`config.mk`:
```
export PLATFORM = asap7
export DESIGN_NAME = cache_controller
export DESIGN_NICKNAME = d
export VERILOG_FILES = /design/src/rtl/cache_pkg.sv /design/src/rtl/cache_controller.sv
export SDC_FILE = /design/constraint.sdc
export NUM_CORES = 1
export LEC_CHECK = 0
export ABC_AREA = 1
export BUFFER_PORTS_ARGS = -buffer_cell BUFx2_ASAP7_75t_R
export CORE_MARGIN = 1.2
export CORE_UTILIZATION = 39
export CORNER = TC
export CTS_BUF_LIST = BUFx16f_ASAP7_75t_R
export CTS_CLUSTER_DIAMETER = 30
export DETAILED_ROUTE_END_ITERATION = 12
export PLACE_DENSITY = 0.73
export SYNTH_ARGS = -nofsm -noshare
export SYNTH_HDL_FRONTEND = slang
export SYNTH_SLANG_ARGS = --single-unit
```
`constraint.sdc`:
```
# times in ps, capacitances in fF
create_clock -name clk -period 250 [get_ports clk]
set_clock_uncertainty 10 [all_clocks]
set_input_delay 25 -clock clk [delete_from_list [all_inputs] [get_ports clk]]
set_output_delay 25 -clock clk [all_outputs]
set_load 2 [all_outputs]
```
`src/rtl/cache_pkg.sv`:
```
// Shared types for the direct-mapped write-back cache controller: request
// opcodes, controller states and the tag-width derivation.
package cache_pkg;

  typedef enum logic [1:0] {
    OP_READ  = 2'd0,
    OP_WRITE = 2'd1,
    OP_FLUSH = 2'd2
  } req_op_e;

  typedef enum logic [2:0] {
    ST_IDLE,
    ST_LOOKUP,
    ST_WB_REQ,
    ST_WB_WAIT,
    ST_FILL_REQ,
    ST_FILL_WAIT,
    ST_INSTALL
  } ctrl_state_e;

  // Byte address = {tag, set, word, byte-in-word(2)}.
  function automatic int tag_size(input int addr_width, input int set_size,
                                  input int word_sel_size);
    return addr_width - set_size - word_sel_size - 2;
  endfunction

endpackage

```
`src/rtl/cache_controller.sv`:
```
// Sequencing FSM for a direct-mapped write-back cache: lookup, word-by-word
// write-back and refill, metadata strobes and line-array steering.
module cache_controller
  import cache_pkg::*;
#(
  parameter int ADDR_WIDTH    = 32,
  parameter int SET_SIZE      = 2,
  parameter int WORD_SEL_SIZE = 2,
  parameter int READ_ONLY     = 0,
  localparam int TAG_SIZE     = tag_size(ADDR_WIDTH, SET_SIZE, WORD_SEL_SIZE)
) (
  input  logic                     clk,
  input  logic                     reset,
  input  logic                     req_valid,
  input  logic [1:0]               req_op,
  input  logic [ADDR_WIDTH-1:0]    req_addr,
  output logic                     req_ready,
  output logic                     req_done,
  output logic [SET_SIZE-1:0]      meta_set,
  output logic [TAG_SIZE-1:0]      meta_tag,
  output logic                     meta_clear_valid,
  output logic                     meta_install,
  output logic                     meta_clear_dirty,
  output logic                     meta_set_dirty,
  input  logic                     meta_hit,
  input  logic                     meta_valid_dirty,
  input  logic [TAG_SIZE-1:0]      meta_victim_tag,
  output logic                     mem_req_valid,
  input  logic                     mem_req_ready,
  output logic                     mem_req_write,
  output logic [ADDR_WIDTH-1:0]    mem_req_addr,
  input  logic                     mem_rsp_valid,
  output logic [WORD_SEL_SIZE-1:0] line_word_sel,
  output logic                     line_fill_we,
  output logic                     line_cpu_we
);

  localparam bit RO = (READ_ONLY != 0);

  ctrl_state_e               state_reg, state_next;
  logic [WORD_SEL_SIZE-1:0]  beat_reg, beat_next;
  logic [ADDR_WIDTH-3:0]     waddr_reg;
  req_op_e                   op_reg;

  logic                      accept;
  logic                      valid_dirty;
  logic                      last_beat;
  logic [WORD_SEL_SIZE-1:0]  word_idx;
  logic [SET_SIZE-1:0]       set_idx;
  logic [TAG_SIZE-1:0]       tag_idx;
  logic                      unused_addr_bits;

  assign accept           = !reset && (state_reg == ST_IDLE) && req_valid;
  assign valid_dirty      = meta_valid_dirty && !RO;
  assign last_beat        = &beat_reg;
  assign word_idx         = waddr_reg[WORD_SEL_SIZE-1:0];
  assign set_idx          = waddr_reg[WORD_SEL_SIZE +: SET_SIZE];
  assign tag_idx          = waddr_reg[ADDR_WIDTH-3 -: TAG_SIZE];
  assign unused_addr_bits = &{1'b0, req_addr[1:0]};

  always_ff @(posedge clk) begin
    if (reset) begin
      state_reg <= ST_IDLE;
      beat_reg  <= '0;
      waddr_reg <= '0;
      op_reg    <= OP_READ;
    end else begin
      state_reg <= state_next;
      beat_reg  <= beat_next;
      if (accept) begin
        waddr_reg <= req_addr[ADDR_WIDTH-1:2];
        op_reg    <= req_op_e'(req_op);
      end
    end
  end

  always_comb begin
    state_next       = state_reg;
    beat_next        = beat_reg;
    req_ready        = 1'b0;
    req_done         = 1'b0;
    meta_set         = '0;
    meta_tag         = '0;
    meta_clear_valid = 1'b0;
    meta_install     = 1'b0;
    meta_clear_dirty = 1'b0;
    meta_set_dirty   = 1'b0;
    mem_req_valid    = 1'b0;
    mem_req_write    = 1'b0;
    mem_req_addr     = '0;
    line_word_sel    = '0;
    line_fill_we     = 1'b0;
    line_cpu_we      = 1'b0;
    // Outputs are forced low for the whole reset cycle, whatever the old state.
    if (!reset) begin
      meta_set = set_idx;
      meta_tag = tag_idx;
      case (state_reg)
        ST_IDLE: begin
          req_ready = 1'b1;
          if (req_valid) state_next = ST_LOOKUP;
        end
        ST_LOOKUP: begin
          beat_next = '0;
          if (op_reg == OP_FLUSH) begin
            if (valid_dirty) begin
              state_next = ST_WB_REQ;
            end else begin
              meta_clear_valid = 1'b1;
              req_done         = 1'b1;
              state_next       = ST_IDLE;
            end
          end else if (RO && op_reg == OP_WRITE) begin
            req_done   = 1'b1;
            state_next = ST_IDLE;
          end else if (meta_hit) begin
            if (op_reg == OP_WRITE) begin
              line_cpu_we    = 1'b1;
              line_word_sel  = word_idx;
              meta_set_dirty = 1'b1;
            end
            req_done   = 1'b1;
            state_next = ST_IDLE;
          end else if (valid_dirty) begin
            state_next = ST_WB_REQ;
          end else begin
            meta_clear_valid = 1'b1;
            state_next       = ST_FILL_REQ;
          end
        end
        ST_WB_REQ: begin
          mem_req_valid = 1'b1;
          mem_req_write = 1'b1;
          mem_req_addr  = {meta_victim_tag, set_idx, beat_reg, 2'b00};
          line_word_sel = beat_reg;
          if (mem_req_ready) state_next = ST_WB_WAIT;
        end
        ST_WB_WAIT: begin
          if (mem_rsp_valid) begin
            if (last_beat) begin
              // Victim gone: drop valid and dirty together, then refill or finish.
              meta_clear_dirty = !RO;
              meta_clear_valid = 1'b1;
              beat_next        = '0;
              if (op_reg == OP_FLUSH) begin
                req_done   = 1'b1;
                state_next = ST_IDLE;
              end else begin
                state_next = ST_FILL_REQ;
              end
            end else begin
              beat_next  = beat_reg + 1'b1;
              state_next = ST_WB_REQ;
            end
          end
        end
        ST_FILL_REQ: begin
          mem_req_valid = 1'b1;
          mem_req_addr  = {tag_idx, set_idx, beat_reg, 2'b00};
          if (mem_req_ready) state_next = ST_FILL_WAIT;
        end
        ST_FILL_WAIT: begin
          if (mem_rsp_valid) begin
            line_fill_we  = 1'b1;
            line_word_sel = beat_reg;
            beat_next     = beat_reg + 1'b1;
            state_next    = last_beat ? ST_INSTALL : ST_FILL_REQ;
          end
        end
        ST_INSTALL: begin
          // The dirty bit has no reset value, so a fresh line clears it here.
          meta_install     = 1'b1;
          meta_clear_dirty = !RO;
          state_next       = ST_LOOKUP;
        end
        default: state_next = ST_IDLE;
      endcase
    end
  end

  always_ff @(posedge clk) begin
    if (!reset) begin
      assert (!(meta_clear_valid && meta_install))
        else $error("meta_clear_valid and meta_install asserted together");
      assert (!(meta_clear_dirty && meta_set_dirty))
        else $error("meta_clear_dirty and meta_set_dirty asserted together");
    end
  end

  generate
    if (RO) begin : g_ro_write_check
      always_ff @(posedge clk) begin
        if (accept) begin
          assert (req_op != OP_WRITE) else $error("WRITE issued to a read-only cache");
        end
      end
    end
  endgenerate

endmodule

```
Word-level counts from Yosys, hierarchy flattened
Cells that the tools add are included. W data, S select, Z words.

Bits in registers: 37. Output and inout bits: 72. Word-level logic and storage cells: 86.

Add/sub/neg operators: 1. Equality and inequality tests: 13. Mux-type cells: 59. Reductions and logical operators: 9.

Operator list (number): $pmux W32 S2 (1); $mux W32 (1); $mux W3 (10); $mux W1 (29); $mux W26 (1); $mux W2 (11); $pmux W3 S7 (1); $pmux W2 S3 (2); $ne A2 B2 Y1 const B (5); $eq A3 B3 Y1 const B (3); $eq A3 B2 Y1 const B (2); $pmux W1 S2 (3); $reduce_and A5 Y1 (1); $eq A3 B1 Y1 const B (1); $logic_not A3 Y1 (1); $reduce_and A3 Y1 (1); $reduce_bool A3 Y1 (1); $add A2 B1 Y2 const B (1); $eq A2 B1 Y1 const B (1); $eq A2 B2 Y1 const B (1); $logic_and A1 B1 Y1 (2); $reduce_and A2 Y1 (1); $reduce_or A2 Y1 (1); $logic_not A1 Y1 (1).

Depth between registers and ports, before layout
Gate-level depths: netlist of run 1.

Depth after elaboration: 6. Mapped depth: 8. Gate-level depth less buffers: 7.

Worst setup path after synthesis of run 1
Ideal clock, no wire load.

Path kind: reg-to-output. From: reg state_reg[1]. To: out mem_req_addr[10]. Data arrival time: 219.4 ps. Required time: 215.0 ps. Slack: -4.4 ps. Stages on the path, launching flop included: 7. Buffers on the path: 1. Path through: DFFHQNx1 INVx3 NOR2x1 NAND2x1 INVx2 BUFx2 AO32x1.

Word-level cells in the longest chain between the ends: 3. Elaborated cells on any way between the ends: 4.

Ends and longest elaborated chain: start, declared (RTL line cache_controller.sv:40) `ctrl_state_e state_reg, state_next;`; start signal, assigned (RTL line cache_controller.sv:68) `state_reg <= state_next;`; $eq A3 B3 Y1 or $eq A3 B2 Y1 (tied branches) (RTL line cache_controller.sv:98) `case (state_reg)`; $pmux W32 S2 (*) (RTL line cache_controller.sv:98); $mux W32 (*) (RTL line cache_controller.sv:95) `if (!reset) begin`; end, declared (RTL line cache_controller.sv:31) `output logic [ADDR_WIDTH-1:0] mem_req_addr,`.

Every way passes the cells marked *; elsewhere a longest branch is shown, timed or not.

Worst setup path in the final report of run 1
From: reg state_reg[0]. To: out line_word_sel[1].

Word-level cells in the longest chain between the ends: 3. Elaborated cells on any way between the ends: 5.

Ends and longest elaborated chain: $eq A3 B3 Y1, or another cell as far along (RTL line cache_controller.sv:98); $pmux W2 S3 (*) (RTL line cache_controller.sv:98); $mux W2 (*) (RTL line cache_controller.sv:95); end, declared (RTL line cache_controller.sv:33) `output logic [WORD_SEL_SIZE-1:0] line_word_sel,`.

Marks and branches as above.

==> results.json, run 1 <==
{
  "ys_ff_latch": 37,
  "path_buf_inv": 3,
  "synth_comb_area_leader": "compound AO/OA/AOI/OAI gates",
  "failed_checks": "negative setup slack",
  "yosys.area_share.simple": 0.270,
  "drive_above_1_share": 0.593,
  "busiest_layer": "M2",
  "grt_util_m4": 0.0277,
  "syn_to_final_growth_pct": 59.5,
  "multiInputGateArea_um2": 19.5,
  "worst_path_largest_cell_delay_ps": 57,
  "synth_ff_type": "DFFHQNx1",
  "yosysWarnings": 1,
  "p_per_area_mw_per_mm2": 11200,
  "synthAdderAreaFrac": 0,
  "ys_seq_area_frac": 0.324,
  "maxClockFrequency_mhz": 3520,
  "synthTopCellsByArea": "DFFHQNx1, NOR2x1, AO32x1",
  "nets": 527,
  "num_rows": 33,
  "leakage_nw": 60.8,
  "run_status": "finished, violations left",
  "fillerInstances": 439,
  "routed_wl_um": 1030,
  "rsz0062_at_grt": "yes",
  "initial_core_util": 0.407,
  "finalMaxSlewViolations": 0,
  "cts_buffers": 5,
  "die_y_um": 11.6,
  "routed_via_density": 6.48,
  "grt_pass1_vias": 3279,
  "dp_hpwl_um": 766,
  "boundaryPins": 139,
  "synth_compound_area_frac": 0.289,
  "grt_max_degree": 18,
  "synth_largest_area_cell": "DFFHQNx1",
  "critPathArrivalTime_ps": 249,
  "num_vias": 3407,
  "finalCritPeriodShare": 1.14,
  "post_layout_nonfiller_instances": 526,
  "cts_root_buf": "BUFx16f",
  "largest_reg_flops": 30,
  "core_um2": 81.8,
  "cts_tree": "built",
  "required_ps": 215,
  "num_antenna_cells": 0,
  "vdd_drop_max_mv": 4.68,
  "layout_setup_ws_ps": -34.1,
  "finalPower_w": 0.000592,
  "setup_violations": 77,
  "avgSynthCellArea_um2": 0.123,
  "cpLargestDelayFamily": "buffers and inverters",
  "grt_pass1_wl_um": 1560,
  "clock_sinks": 37,
  "drc": 0,
  "die_w_um": 11.6,
  "globalplace.congestion": 0.526,
  "m3_usage": 0.171,
  "drtIter0Drc": 60,
  "crit_slowest_cell": "DFFHQNx1",
  "drtPass1Iterations": 4,
  "clock_latency_ps": 39,
  "cts.clk_slew.worst_paths_ps": 10,
  "synth_xor_area_frac": 0.00964,
  "drv_cap": 0,
  "yosysUniqueCellTypes": 29,
  "path_class": "register to output pin",
  "io_buffers": 134,
  "path_cells": "BUFx3, NAND2x2, NOR2x2, BUFx6f, AO21x1, AO22x2, BUFx6f",
  "m2_usage": 0.190,
  "min_path_type": "input pin to register",
  "grt.total_usage": 0.0880,
  "antenna_left": 0,
  "finalHoldViolCount": 0,
  "fin_crit_ps": 284,
  "slew_headroom": 0.802,
  "dp.cells": 491,
  "yosysMostFrequentCell": "NOR2x1",
  "cp-end-kind": "output pin",
  "start_kind": "register",
  "regArea_um2": 10.8,
  "post_synth_instance_area_um2": 33.3,
  "ctsHtreeMaxLevel": 2,
  "synth_top_area_frac": 0.324,
  "worstMarginPinSlew_ps": 63.4,
  "synth-async-reset-ratio": 0,
  "clock_path_buffers": 2,
  "cpMostUsedCell": "BUFx6f",
  "overflow": 0,
  "dieArea_um2": 135,
  "synthCells": 270,
  "crit_fanout": 6,
  "synthTopCellsByCount": "NOR2x1, DFFHQNx1, AND3x1",
  "avgRoutedWirePerCell_um": 1.95
}
repair_timing:
action	4_1_cts	5_1_grt
hold buffers	4	0
setup buffers	16	4
setup endpoints to repair	42	79
cloned	1	3
resized for setup	62	13
endpoints found under the hold margin	4	0
pin swaps	38	8
metal layers:
metal / wire [um] / up-vias
M1: - / 1319
M2: 368 / 1753
M3: 454 / 265
M4: 121 / 70
M5: 82 / 0
M6: 0 / 0
M7: 0 / -
per-stage QoR:
stage | hold WS (ps) | utilization | setup TNS [ps] | setup WS, ps | instance area [um^2]
after floorplan | 21.8 | - | -51.2 | -2.56 | 33.3
after global placement | 40.1 | 0.574 | -1.18 | -0.656 | 46.9
after detailed placement | 40.7 | 0.574 | -11.5 | -3.49 | 46.9
after CTS | 9.94 | 0.638 | -1541 | -36.8 | 52.2
after global routing | 9.63 | 0.649 | -2342 | -43.6 | 53.1
final | 11.0 | 0.649 | -1697 | -34.1 | 53.1
worst register-to-register path: stages, from the launching register on:
cell and delay [ps]:
DFFHQNx1 57, BUFx3 26, NAND2x2 15, BUFx3 23, NOR2x2 10, AND2x4 23, BUFx6f 19, NAND2x2 23
BUFx6f 29, OAI21x1 12, AOI21x1 15
power breakdown:
part / internal [W] / switching [W] / total (W)
Combinational: 0.0000908 / 0.0000806 / 0.000171
Sequential: 0.000202 / 0.00000880 / 0.000211
Clock: 0.000140 / 0.0000704 / 0.000210
final timing paths:
path | startpoint | end | slack, ps | cells past startpoint
hold reg to reg | waddr_reg[1]$_SDFFE_PP0P_ | waddr_reg[1]$_SDFFE_PP0P_ | 44 | 1
setup / recovery | state_reg[0]$_SDFFE_PP0P_ | line_word_sel[1] | -34 | 7
setup reg to reg | state_reg[0]$_SDFFE_PP0P_ | op_reg[1]$_SDFFE_PP0P_ | -25 | 10
hold / removal | req_addr[4] | waddr_reg[2]$_SDFFE_PP0P_ | 11 | 3
placed cells by master (no fill, tap or decap), drive strengths merged, types with 3 or more instances in the layout:
master  instances
OAI21          12
AO32           26
NOR2           46
AO21           32
AND3           34
BUF           213
AND2            3
OA21            3
NAND2          14
INV            20
AOI21          10
DFFHQN         37
cells by family after synthesis:
| family | Yosys count |
|---|---|
| AOI/OAI and AO/OA | 86 |
| and+or+nand+nor | 100 |
| buffers and inverters | 44 |
| other | 1 |
| DFF | 37 |
| xor gates and xnor gates | 2 |
final cells by class:
cell class | count | share of cell area
timing repair inverter | 1 | 0.00137
clock buffer | 5 | 0.0302
timing repair buffer | 208 | 0.340
tap | 66 | 0.0363
sequential | 37 | 0.204
inverter | 17 | 0.0170
multi-input combinational | 188 | 0.368
tie | 2 | 0.00165
clock inverter | 2 | 0.00192
No activity file was read; power rests on OpenSTA's default activity.
==> run 2: changes to the inputs <==
- ABC_AREA: 1 -> default
- PLACE_DENSITY: 0.73 -> 0.74
==> results.json, run 2 <==
{
  "run_status": "finished, violations left",
  "failed_checks": "negative hold slack, negative setup slack",
  "critPathArrivalTime_ps": 251,
  "yosysUniqueCellTypes": 29,
  "rsz0062_at_grt": "yes",
  "grt_pass1_vias": 3017,
  "min_path_type": "input pin to register",
  "r2r_setup_slack_ps": -16,
  "grt_max_degree": 29,
  "start_kind": "register",
  "clock_sinks": 37,
  "maxClockFrequency_mhz": 3490,
  "post_synth_instance_area_um2": 31.8,
  "finalMaxSlewViolations": 0,
  "synthTopCellsByCount": "DFFHQNx1, NOR2x1, AO32x1",
  "dr_wl_m4_um": 79,
  "slew_headroom": 0.725,
  "dp_hpwl_um": 709,
  "ctsHtreeMaxLevel": 2,
  "multiInputGateArea_um2": 18.8,
  "worstMarginPinSlew_ps": 88.0,
  "synth_largest_area_cell": "DFFHQNx1",
  "synth_ff_type": "DFFHQNx1",
  "pre_cts_ws_ps": -10.4,
  "synth_top_area_frac": 0.339,
  "routed_wl_um": 947,
  "drtPass1Iterations": 3,
  "regArea_um2": 10.8,
  "die_w_um": 11.4,
  "cts.clk_slew.worst_paths_ps": 13,
  "path_class": "register to output pin",
  "avgRoutedWirePerCell_um": 1.92,
  "crit_path_end": "meta_clear_dirty",
  "synth-async-reset-ratio": 0,
  "cts_buffers": 5,
  "setup_violations": 72,
  "antenna_left": 0,
  "cts_root_buf": "BUFx16f",
  "synthTopCellsByArea": "DFFHQNx1, NOR2x1, AO32x1",
  "synthCells": 254,
  "num_rows": 32,
  "grt.total_usage": 0.0826,
  "avgSynthCellArea_um2": 0.125,
  "clock_latency_ps": 40,
  "required_ps": 215,
  "num_vias": 3156,
  "fin_util": 0.643,
  "finalCritPeriodShare": 1.14,
  "nets": 496,
  "cp-end-kind": "output pin",
  "rr_endpoint": "waddr_reg[13]$_SDFFE_PP0P_",
  "die_y_um": 11.4,
  "drc": 0,
  "grt_pass1_wl_um": 1440,
  "boundaryPins": 139,
  "reg2reg_from": "state_reg[2]$_SDFFE_PP0P_",
  "finalHoldViolCount": 5,
  "io_buffers": 134,
  "finalPower_w": 0.000977,
  "layout_setup_ws_ps": -36.2,
  "yosysWarnings": 1,
  "fillerInstances": 404,
  "critPathLaunch": "state_reg[1]$_SDFFE_PP0P_",
  "vdd_drop_max_mv": 7.74,
  "holdWs_ps": -0.826,
  "core_um2": 77.4,
  "syn_to_final_growth_pct": 56.6,
  "num_antenna_cells": 0,
  "initial_core_util": 0.411,
  "reg2reg_depth": 7,
  "leakage_nw": 55.9,
  "cts_tree": "built",
  "ys_seq_area_frac": 0.339,
  "ys_ff_latch": 37,
  "overflow": 0,
  "crit_fanout": 7,
  "largest_reg_flops": 30,
  "routed_via_density": 6.39,
  "mostFrequentLayoutCells": "BUFx2, BUFx3, DFFHQNx1, NOR2x1, AO32x1",
  "wl_m2_um": 365,
  "final_common_cell": "BUFx2",
  "drv_cap": 0,
  "wl_m3_um": 429,
  "tns_ps": -1565,
  "clock_path_buffers": 2,
  "drive_above_1_share": 0.647,
  "drtIter0Drc": 86,
  "fin_crit_ps": 286,
  "dieArea_um2": 131,
  "p_per_area_mw_per_mm2": 19600,
  "globalplace.congestion": 0.526
}
## run 2: changes by cell type in the layout (fill, tap and decap cells not counted), sizes merged, moves of 9 or more
cell	delta
AND2	+33
AND3	-26
AOI21	-9
BUF	-19
NOR2	-9
## run 2: area by class of cell
class | instances | share of cell area
multi-input cells | 179 | 0.378
well taps | 64 | 0.0375
clock inverters | 3 | 0.00439
inverters | 15 | 0.0146
flip-flops and latches | 37 | 0.217
clock buffers | 5 | 0.0322
repair buffers | 189 | 0.315
tie cells | 2 | 0.00176
## run 2: per-stage QoR
| step | cell area [um^2] | instances |
|---|---|---|
| 3_3_place_gp | 44.3 | 460 |
| 4_1_cts | 48.8 | 486 |
| 6_report | 49.8 | 494 |
| 5_1_grt | 49.8 | 494 |
| 3_5_place_dp | 44.3 | 460 |
| 2_1_floorplan | 31.9 | 255 |
## run 2: repair_timing
item / CTS / global route
endpoints found under the setup margin: 43 / 75
cloned: 1 / 1
gates resized for setup: 40 / 9
hold buffers: 8 / 4
hold endpoints to repair: 8 / 4
setup buffers: 9 / 4
pin swaps: 18 / 7
## run 2: cell families (layout without fill, tap and decap cells)
group           count (synthesis)  count (layout)  share of synthesized area
other cells                     1               2                    0.00138
xor+xnor                        1               1                    0.00504
flops                          37              37                      0.339
buf+inv                        38             212                     0.0899
simple gates                   98              99                      0.292
compound gates                 79              79                      0.272
## run 2: layer usage
metal  track usage  part of all wire
M7               0                 0
M6               0                 0
M5          0.0454             0.077
M2           0.181              0.39
M3           0.152              0.45
M4          0.0278             0.083
## run 2: worst min path at each step
stage | startpoint | end | slack (ps) | cells past startpoint
after global routing | req_addr[24] | waddr_reg[22]$_SDFFE_PP0P_ | 0.03 | 2
after CTS | req_addr[29] | waddr_reg[27]$_SDFFE_PP0P_ | 0.2 | 2
final | req_addr[23] | waddr_reg[21]$_SDFFE_PP0P_ | -0.8 | 2
after floorplan | req_op[0] | op_reg[0]$_SDFFE_PP0P_ | 23 | 1
after global placement | req_op[0] | op_reg[0]$_SDFFE_PP0P_ | 40 | 2
after detailed placement | req_addr[8] | waddr_reg[6]$_SDFFE_PP0P_ | 40 | 2
## run 2: report_power, final
| part | internal (W) | switching, W |
|---|---|---|
| clock network | 0.000143 | 0.0000769 |
| registers | 0.000255 | 0.0000269 |
| logic | 0.000259 | 0.000216 |
## run 2: critical path, cell delays in order, from the launching register on
cell and delay [ps]:
DFFHQNx1 65, BUFx6f 30, OR3x1 32, OR2x2 26, BUFx3 21, OAI21x1 13
BUFx3 22
==> run 3: changes to the inputs <==
==> constraint.sdc (replaced) <==
# times in ps, capacitances in fF
create_clock -name clk -period 250 [get_ports clk]
set_clock_uncertainty 10 [all_clocks]
set_input_delay 50 -clock clk [delete_from_list [all_inputs] [get_ports clk]]
set_output_delay 50 -clock clk [all_outputs]
set_load 2 [all_outputs]
==> results.json, run 3 (synthesized netlist as in run 2, its figures left out) <==
{
  "run_status": "finished, violations left",
  "failed_checks": "negative setup slack",
  "cts_root_buf": "BUFx16f",
  "grt_pass1_vias": 3127,
  "wl_m3_um": 429,
  "rsz0062_at_grt": "yes",
  "nets": 499,
  "ctsHtreeMaxLevel": 2,
  "num_rows": 32,
  "critPathArrivalTime_ps": 254,
  "die_y_um": 11.4,
  "leakage_nw": 60.9,
  "drtPass1Iterations": 3,
  "fin_crit_ps": 314,
  "overflow": 0,
  "routed_wl_um": 971,
  "whs_endpoint": "op_reg[0]$_SDFFE_PP0P_",
  "setup_violations": 78,
  "whs_path_depth": 2,
  "dr_wl_m4_um": 89,
  "worstMarginPinSlew_ps": 86.0,
  "cts_tree": "built",
  "finalMaxSlewViolations": 0,
  "slew_headroom": 0.731,
  "drc": 0,
  "min_path_type": "input pin to register",
  "clock_latency_ps": 41,
  "path_class": "register to output pin",
  "grt.total_usage": 0.0853,
  "layout_setup_ws_ps": -63.9,
  "drtIter0Drc": 51,
  "num_vias": 3166,
  "final_common_cell": "BUFx2",
  "mostFrequentLayoutCells": "BUFx2, BUFx3, DFFHQNx1, NOR2x1, AND2x4",
  "hold_path.startpoint": "req_op[0]",
  "p_per_area_mw_per_mm2": 19900,
  "initial_core_util": 0.411,
  "reg2reg_from": "state_reg[1]$_SDFFE_PP0P_",
  "clock_sinks": 37,
  "switching_share": 0.315,
  "postCtsHoldBufs": 0,
  "reg2reg_depth": 9,
  "finalHoldViolCount": 0,
  "cts.clk_slew.worst_paths_ps": 11,
  "p_seq_frac": 0.271,
  "core_um2": 77.4,
  "required_ps": 190,
  "routed_via_density": 6.38,
  "grt_max_degree": 29,
  "dieArea_um2": 131,
  "antenna_left": 0,
  "pre_cts_ws_ps": -18.7,
  "grt_pass1_wl_um": 1480,
  "finalCritPeriodShare": 1.26,
  "clock_path_buffers": 2,
  "die_w_um": 11.4,
  "crit_fanout": 4,
  "num_antenna_cells": 0,
  "globalplace.congestion": 0.564,
  "fin_util": 0.668,
  "dp_hpwl_um": 726,
  "rr_endpoint": "waddr_reg[17]$_SDFFE_PP0P_",
  "cts_buffers": 5,
  "fillerInstances": 434,
  "p_int_w": 0.000706,
  "drv_cap": 0,
  "tns_ps": -3180,
  "drive_above_1_share": 0.644,
  "cp-end-kind": "output pin",
  "switchingPower_w": 0.000325,
  "wl_m2_um": 375,
  "vdd_drop_max_mv": 6.68,
  "r2r_setup_slack_ps": -38,
  "clkPwrFrac": 0.233,
  "start_kind": "register",
  "maxClockFrequency_mhz": 3190,
  "largest_reg_flops": 30,
  "avgRoutedWirePerCell_um": 1.96,
  "boundaryPins": 139,
  "syn_to_final_growth_pct": 62.6,
  "combPwrFrac": 0.497,
  "io_buffers": 134
}
[run 3: changes by cell type in the layout (fill, tap and decap cells not counted), sizes merged]
cell	before	now
AND2	36	35
INV	18	16
BUF	194	199
[run 3: final cells by class]
cell class | count | area (um^2) | share of cell area
Tap cell | 64 | 1.87 | 0.0361
Multi-Input combinational cell | 178 | 19.7 | 0.381
Inverter | 15 | 0.685 | 0.0133
Timing Repair Buffer | 193 | 16.6 | 0.321
Sequential cell | 37 | 10.8 | 0.209
Tie cell | 2 | 0.0875 | 0.00169
Clock buffer | 6 | 1.92 | 0.0372
Clock inverter | 1 | 0.0583 | 0.00113
[run 3: critical path, stage by stage, from the launching register on]
cell and delay [ps]:
DFFHQNx1 66, NAND2x1 17, BUFx3 22, OR3x1 30, AND2x2 22, AO221x1 28, INVx1 9, BUFx3 18
[run 3: worst max path at each step]
| stage | startpoint | to | slack (ps) | cells past startpoint |
|---|---|---|---|---|
| floorplan | state_reg[0]$_SDFFE_PP0P_ | meta_set_dirty | -27 | 5 |
| global placement | state_reg[1]$_SDFFE_PP0P_ | req_done | -18 | 6 |
| detailed placement | state_reg[1]$_SDFFE_PP0P_ | req_done | -19 | 6 |
| CTS | state_reg[2]$_SDFFE_PP0P_ | line_word_sel[0] | -61 | 5 |
| global route | state_reg[2]$_SDFFE_PP0P_ | req_done | -69 | 7 |
| finish | state_reg[2]$_SDFFE_PP0P_ | req_done | -64 | 7 |
[run 3: timing repair]
item / CTS / global route
setup buffers: 7 / 5
endpoints found under the hold margin: 0 / 0
pin swaps: 21 / 21
gates cloned: 4 / 1
gates resized for setup: 44 / 28
endpoints found under the setup margin: 72 / 78
[run 3: power groups by stage]
| stage | clock network (W) | registers (W) | logic [W] |
|---|---|---|---|
| floorplan | 0 | 0.000283 | 0.000291 |
| CTS | 0.000242 | 0.000279 | 0.000461 |
| detailed placement | 0 | 0.000284 | 0.000404 |
| global placement | 0 | 0.000283 | 0.000401 |
| global route | 0.000247 | 0.000282 | 0.000532 |
| finish | 0.000240 | 0.000279 | 0.000512 |
[run 3: metal layers]
metal	vias up	track usage	share of wire
M7	-	0	0
M6	0	0	0
M5	0	0.0432	0.078
M4	73	0.0326	0.092
M3	214	0.159	0.44
M2	1638	0.184	0.39
M1	1241	-	-
[run 3: stage by stage]
stage          hold WS (ps)  instance area (um^2)  instances  power (W)
2_1_floorplan          48.2                  32.0        255   0.000573
3_3_place_gp           59.1                  45.5        472   0.000684
3_5_place_dp           59.7                  45.5        472   0.000688
4_1_cts                22.2                  49.8        490   0.000982
5_1_grt                21.1                  51.7        496    0.00106
6_report               22.0                  51.7        496    0.00103
